<file path="src/rtl/uart_pkg.sv">
// Shared UART definitions: receiver state encoding and frame/baud constants
// used by both the receive and transmit paths.
package uart_pkg;

    localparam int DATA_BITS            = 8;
    localparam int CLKS_PER_BIT_DEFAULT = 868;

    typedef enum logic [2:0] {
        IDLE,
        START,
        DATA,
        STOP,
        WAIT_IDLE
    } rx_state_t;

endpackage

</file>
<file path="src/rtl/uart_sync_2ff.sv">
// Generic two-flop synchronizer for bringing a single asynchronous bit into
// the clk domain; RESET_VAL lets idle-high lines reset to their idle level.
module uart_sync_2ff #(
    parameter logic RESET_VAL = 1'b1
) (
    input  logic clk,
    input  logic reset,
    input  logic d,
    output logic q
);

    (* ASYNC_REG = "TRUE" *) logic meta;
    (* ASYNC_REG = "TRUE" *) logic stage2;

    always_ff @(posedge clk or posedge reset) begin
        if (reset) begin
            meta   <= RESET_VAL;
            stage2 <= RESET_VAL;
        end else begin
            meta   <= d;
            stage2 <= meta;
        end
    end

    assign q = stage2;

endmodule

</file>
<file path="src/rtl/uart_rx.sv">
// 8N1 UART receiver running on the system clock with a bit-period counter,
// mid-bit sampling and a one-deep holding register with valid/ack handshake.
module uart_rx #(
    parameter int CLKS_PER_BIT = uart_pkg::CLKS_PER_BIT_DEFAULT,
    parameter int DATA_BITS    = uart_pkg::DATA_BITS
) (
    input  logic                 clk,
    input  logic                 reset,
    input  logic                 RX_Data_in,
    input  logic                 RX_Ack,
    output logic [DATA_BITS-1:0] RX_Data_out,
    output logic                 RX_Valid,
    output logic                 RX_Frame_Error,
    output logic                 RX_Overrun,
    output logic                 RX_Busy
);

    import uart_pkg::*;

    localparam int               CNT_W    = $clog2(CLKS_PER_BIT);
    localparam logic [CNT_W-1:0] HALF_CNT = CNT_W'(CLKS_PER_BIT / 2 - 1);
    localparam logic [CNT_W-1:0] FULL_CNT = CNT_W'(CLKS_PER_BIT - 1);
    localparam logic [2:0]       LAST_IDX = 3'(DATA_BITS - 1);

    rx_state_t              state;
    rx_state_t              state_next;
    logic                   rx_s;
    logic [CNT_W-1:0]       bit_cnt;
    logic [2:0]             bit_idx;
    logic [DATA_BITS-1:0]   shift_reg;
    logic                   half_tick;
    logic                   full_tick;
    logic                   rx_done;

    uart_sync_2ff #(
        .RESET_VAL (1'b1)
    ) u_sync (
        .clk   (clk),
        .reset (reset),
        .d     (RX_Data_in),
        .q     (rx_s)
    );

    assign half_tick = (bit_cnt == HALF_CNT);
    assign full_tick = (bit_cnt == FULL_CNT);
    assign RX_Busy   = (state != IDLE);

    always_ff @(posedge clk or posedge reset) begin
        if (reset) begin
            state <= IDLE;
        end else begin
            state <= state_next;
        end
    end

    always_comb begin
        state_next = state;
        case (state)
            IDLE:      if (!rx_s) state_next = START;
            START:     if (half_tick) state_next = rx_s ? IDLE : DATA;
            DATA:      if (full_tick && bit_idx == LAST_IDX) state_next = STOP;
            STOP:      if (full_tick) state_next = rx_s ? IDLE : WAIT_IDLE;
            WAIT_IDLE: if (rx_s) state_next = IDLE;
            default:   state_next = IDLE;
        endcase
    end

    // The counter restarts on every state entry and at each data-bit boundary,
    // so a non power-of-two bit period never relies on natural wrap-around.
    always_ff @(posedge clk or posedge reset) begin
        if (reset) begin
            bit_cnt <= '0;
        end else if (state_next != state || state == IDLE || state == WAIT_IDLE ||
                     (state == DATA && full_tick)) begin
            bit_cnt <= '0;
        end else begin
            bit_cnt <= bit_cnt + CNT_W'(1);
        end
    end

    always_ff @(posedge clk or posedge reset) begin
        if (reset) begin
            bit_idx        <= 3'd0;
            shift_reg      <= '0;
            rx_done        <= 1'b0;
            RX_Frame_Error <= 1'b0;
        end else begin
            rx_done        <= (state == STOP) && full_tick && rx_s;
            RX_Frame_Error <= (state == STOP) && full_tick && !rx_s;
            if (state == START && half_tick) begin
                bit_idx <= 3'd0;
            end else if (state == DATA && full_tick) begin
                shift_reg <= {rx_s, shift_reg[DATA_BITS-1:1]};
                bit_idx   <= bit_idx + 3'd1;
            end
        end
    end

    // A completion with the register full only succeeds if the consumer is
    // acknowledging in that same cycle; otherwise the new byte is dropped.
    always_ff @(posedge clk or posedge reset) begin
        if (reset) begin
            RX_Data_out <= '0;
            RX_Valid    <= 1'b0;
            RX_Overrun  <= 1'b0;
        end else if (rx_done) begin
            if (!RX_Valid || RX_Ack) begin
                RX_Data_out <= shift_reg;
                RX_Valid    <= 1'b1;
            end
            if (RX_Valid && !RX_Ack) begin
                RX_Overrun <= 1'b1;
            end else if (RX_Ack) begin
                RX_Overrun <= 1'b0;
            end
        end else if (RX_Ack) begin
            RX_Valid   <= 1'b0;
            RX_Overrun <= 1'b0;
        end
    end

endmodule

</file>
<file path="config.mk">
export PLATFORM = asap7
export DESIGN_NAME = uart_rx
export DESIGN_NICKNAME = d
export VERILOG_FILES = /design/src/rtl/uart_pkg.sv /design/src/rtl/uart_sync_2ff.sv /design/src/rtl/uart_rx.sv
export SDC_FILE = /design/constraint.sdc
export NUM_CORES = 1
export LEC_CHECK = 0
export ABC_AREA = 1
export BUFFER_PORTS_ARGS = -buffer_cell BUFx2_ASAP7_75t_R
export CORE_ASPECT_RATIO = 1.1
export CORE_MARGIN = 1
export CORE_UTILIZATION = 60
export CORNER = BC
export CTS_CLUSTER_SIZE = 14
export DETAILED_ROUTE_END_ITERATION = 10
export GPL_TIMING_DRIVEN = 0
export HOLD_SLACK_MARGIN = 12.0
export PLACE_DENSITY_LB_ADDON = 0.2
export SETUP_SLACK_MARGIN = 10.0
export SLEW_MARGIN = 20
export SYNTH_ARGS = -nofsm -noshare
export SYNTH_HDL_FRONTEND = slang
export SYNTH_SLANG_ARGS = --single-unit
</file>
<file path="constraint.sdc">
# times in ps, capacitances in fF
create_clock -name clk -period 220 [get_ports clk]
set_clock_uncertainty 5 [all_clocks]
set_input_delay 55 -clock clk [delete_from_list [all_inputs] [get_ports clk]]
set_output_delay 55 -clock clk [all_outputs]
set_load 0.5 [all_outputs]
</file>
==> metrics.txt <==
asr flop ratio synth 100%; root buf cell BUFx2; Worst-Skew Late Latency 39 ps; DR pass1 iterations 2; M4 Wirelength 41 um; Slew headroom 83.0%; hpwl dp 317 um; crit-path max FO 5; Synth top area share 46.0%; Crit. End Element register; count of input and output buffers 15; minimum clock period 204 ps; # diodes 0; DRT iter0 DRCs 19; number of max-cap violations 0; Worst Hold Class in -> async; worst r2r path cells 7; nets 297; top_reg_cell synth DFFASRHQNx1; worst slew pin tran 54.5 ps; Die Y 9.58 um; Post-Route WL 482 um; TritonCTS clock tree built; Crit Path Class reg -> reg; Synth area leaders DFFASRHQNx1, NOR2x1, NOR3x1; Setup crit start bit_cnt[0]; most common cell in the netlist DFFASRHQNx1; WL per Instance 1.39 um; largest family of logic cells by synthesized area simple AND/OR/NAND/NOR gates; Post-DP Area 35.6 sq um; via count 1975; RR Startpoint bit_cnt[0]; Data required, critical path 241 ps; I/O pin cnt 16; share of layout cells above drive strength 1 30.3%; GRT Total Usage 7.18%; compound-gate portion of the synthesized area 10.3%; PD cells 9480 nW/um^2; Synth top cells by count DFFASRHQNx1, INVx1, NOR2x1; Simple-Gate Fraction of Synth Area 31.8%; Core Area 50.0 sq um; reg2reg end bit_cnt[9]; post-synthesis sequential area ratio 46.0%; Yosys warnings 1; status complete, no violations; Final Hold Vio Count 0; Final GP Congestion 0.523; area grow syn2layout 24.4%; CP arrival 225 ps; CTS buffer count 5; CTS Sinks 38; htree depth 2; Cell variety after synth 29; WL M2 183 um; cell area after synthesis 31.3 sq um; final clock period utilization by the worst path 92.8%; CTS clk-pin slew, worst paths 26 ps; Avg Inst Size Synth 0.148 sq um; first-pass GRT wire length 774 um; Fill cells 251; Startpoint Class register; Initial Util 62.6%; drc violations 0; VDD IR max 3.00 mV; Clock Path Buffers 2; P_leak 20.9 nW; std cell rows 27; final slew viol count 0; Max Fclk 4.90 GHz; Largest register FFs 10; Overflow after GRT 0; flop2flop setup slack 16 ps; RSZ-0062 raised after global routing no; post-DR vias/cell 5.68; Adder-Cell Fraction of Synth Area 0%; vias in the first global route 1820; die width 8.89 um; Final ANT Viol Nets 0; post-synthesis register bit count 38; pin count of the biggest net entering global routing 39; final setup vio count 0; dominant cell type by area after synthesis DFFASRHQNx1; XOR/XNOR Fraction of Synth Area 4.10%; Cells after Synth 212; Die Area 85.1 sq um; final setup TNS 0 ps; Final Cell Area 38.9 sq um; wire length on M3 244 um
-- worst max-delay path, stage by stage (launching register included) --
cell	delay (ps)
DFFASRHQNx1	58
NOR2x2	22
NAND3x2	19
OAI21x1	14
AND2x4	19
AOI21x1	19
NAND2x2	19
NOR3x1	12
-- cells by family after synthesis --
group / Yosys count
AOI/OAI and AO/OA: 32
xor gates and xnor gates: 8
buffers and inverters: 47
DFF: 38
other: 1
and+or+nand+nor: 86
-- layout by cell type (no fill, tap or decap), types with 2 or more instances in the layout --
cell / count
DFFASRHQNx1: 38
TIEHIx1: 38
INVx1: 32
NOR2x1: 26
BUFx2: 22
AO21x1: 19
BUFx3: 17
NAND2x1: 16
NOR3x1: 13
INVx2: 10
OAI21x1: 9
NAND2x2: 7
XOR2x2: 7
AND3x1: 5
NOR2x2: 5
NAND3x1: 4
AND2x4: 3
AND2x2: 3
NAND3x2: 2
INVx4: 2
OR4x1: 2
BUFx10: 2
-- final cells by class --
cell class | instances | area, sq um | share of cell area (%)
Multi-Input combinational cell | 128 | 14.9 | 38.3
Inverter | 45 | 2.25 | 5.77
Buffer | 2 | 0.160 | 0.412
Clock inverter | 1 | 0.0875 | 0.225
Tap cell | 54 | 1.57 | 4.04
Clock buffer | 7 | 0.773 | 1.99
Tie cell | 38 | 1.66 | 4.27
Sequential cell | 38 | 14.4 | 37.0
Timing Repair Buffer | 35 | 3.12 | 8.01
-- power breakdown --
group          leakage, nW  internal, mW  total (mW)  switching [mW]
Clock                0.663        0.0849       0.174          0.0888
Combinational         16.2        0.0100      0.0266          0.0166
Sequential            4.07         0.166       0.169         0.00260
Total                 20.9         0.261       0.369           0.108
-- layer usage --
layer  GRT usage [%]  up-vias  part of all wire, %
M5              2.22        0                  2.5
M1                 -      775                    -
M2              15.7     1100                   38
M4              2.66       10                  8.5
M3              14.6       90                   51
M7                 0        -                    0
M6                 0        0                    0
-- per-stage QoR --
stage	std cells	setup slack (ps)	power [mW]	hold slack (ps)	utilization [%]
3_5_place_dp	318	4.45	0.197	26.2	71.2
4_1_cts	337	11.3	0.368	18.0	74.9
5_1_grt	348	9.78	0.381	12.9	77.9
3_3_place_gp	318	6.17	0.197	26.3	71.2
2_1_floorplan	249	18.0	0.191	25.8	-
6_report	348	15.8	0.369	14.9	77.9
-- how the worst max path moves through the flow --
stage,end,cells after the start
finish,bit_cnt[9],7
global route,bit_cnt[5],7
CTS,bit_cnt[5],8
detailed placement,shift_reg[1],8
global placement,shift_reg[0],8
floorplan,bit_idx[2],8
-- what timing repair did --
| item | CTS | global route |
|---|---|---|
| endpoints found under the setup margin | 15 | 18 |
| hold buffers | 1 | 0 |
| gates resized for setup | 0 | 7 |
| endpoints found under the hold margin | 1 | 0 |
| pin swaps | 0 | 10 |
| gates cloned | 0 | 2 |
| setup buffers | 10 | 7 |
Note: power is estimated with default switching activity, not from simulation.
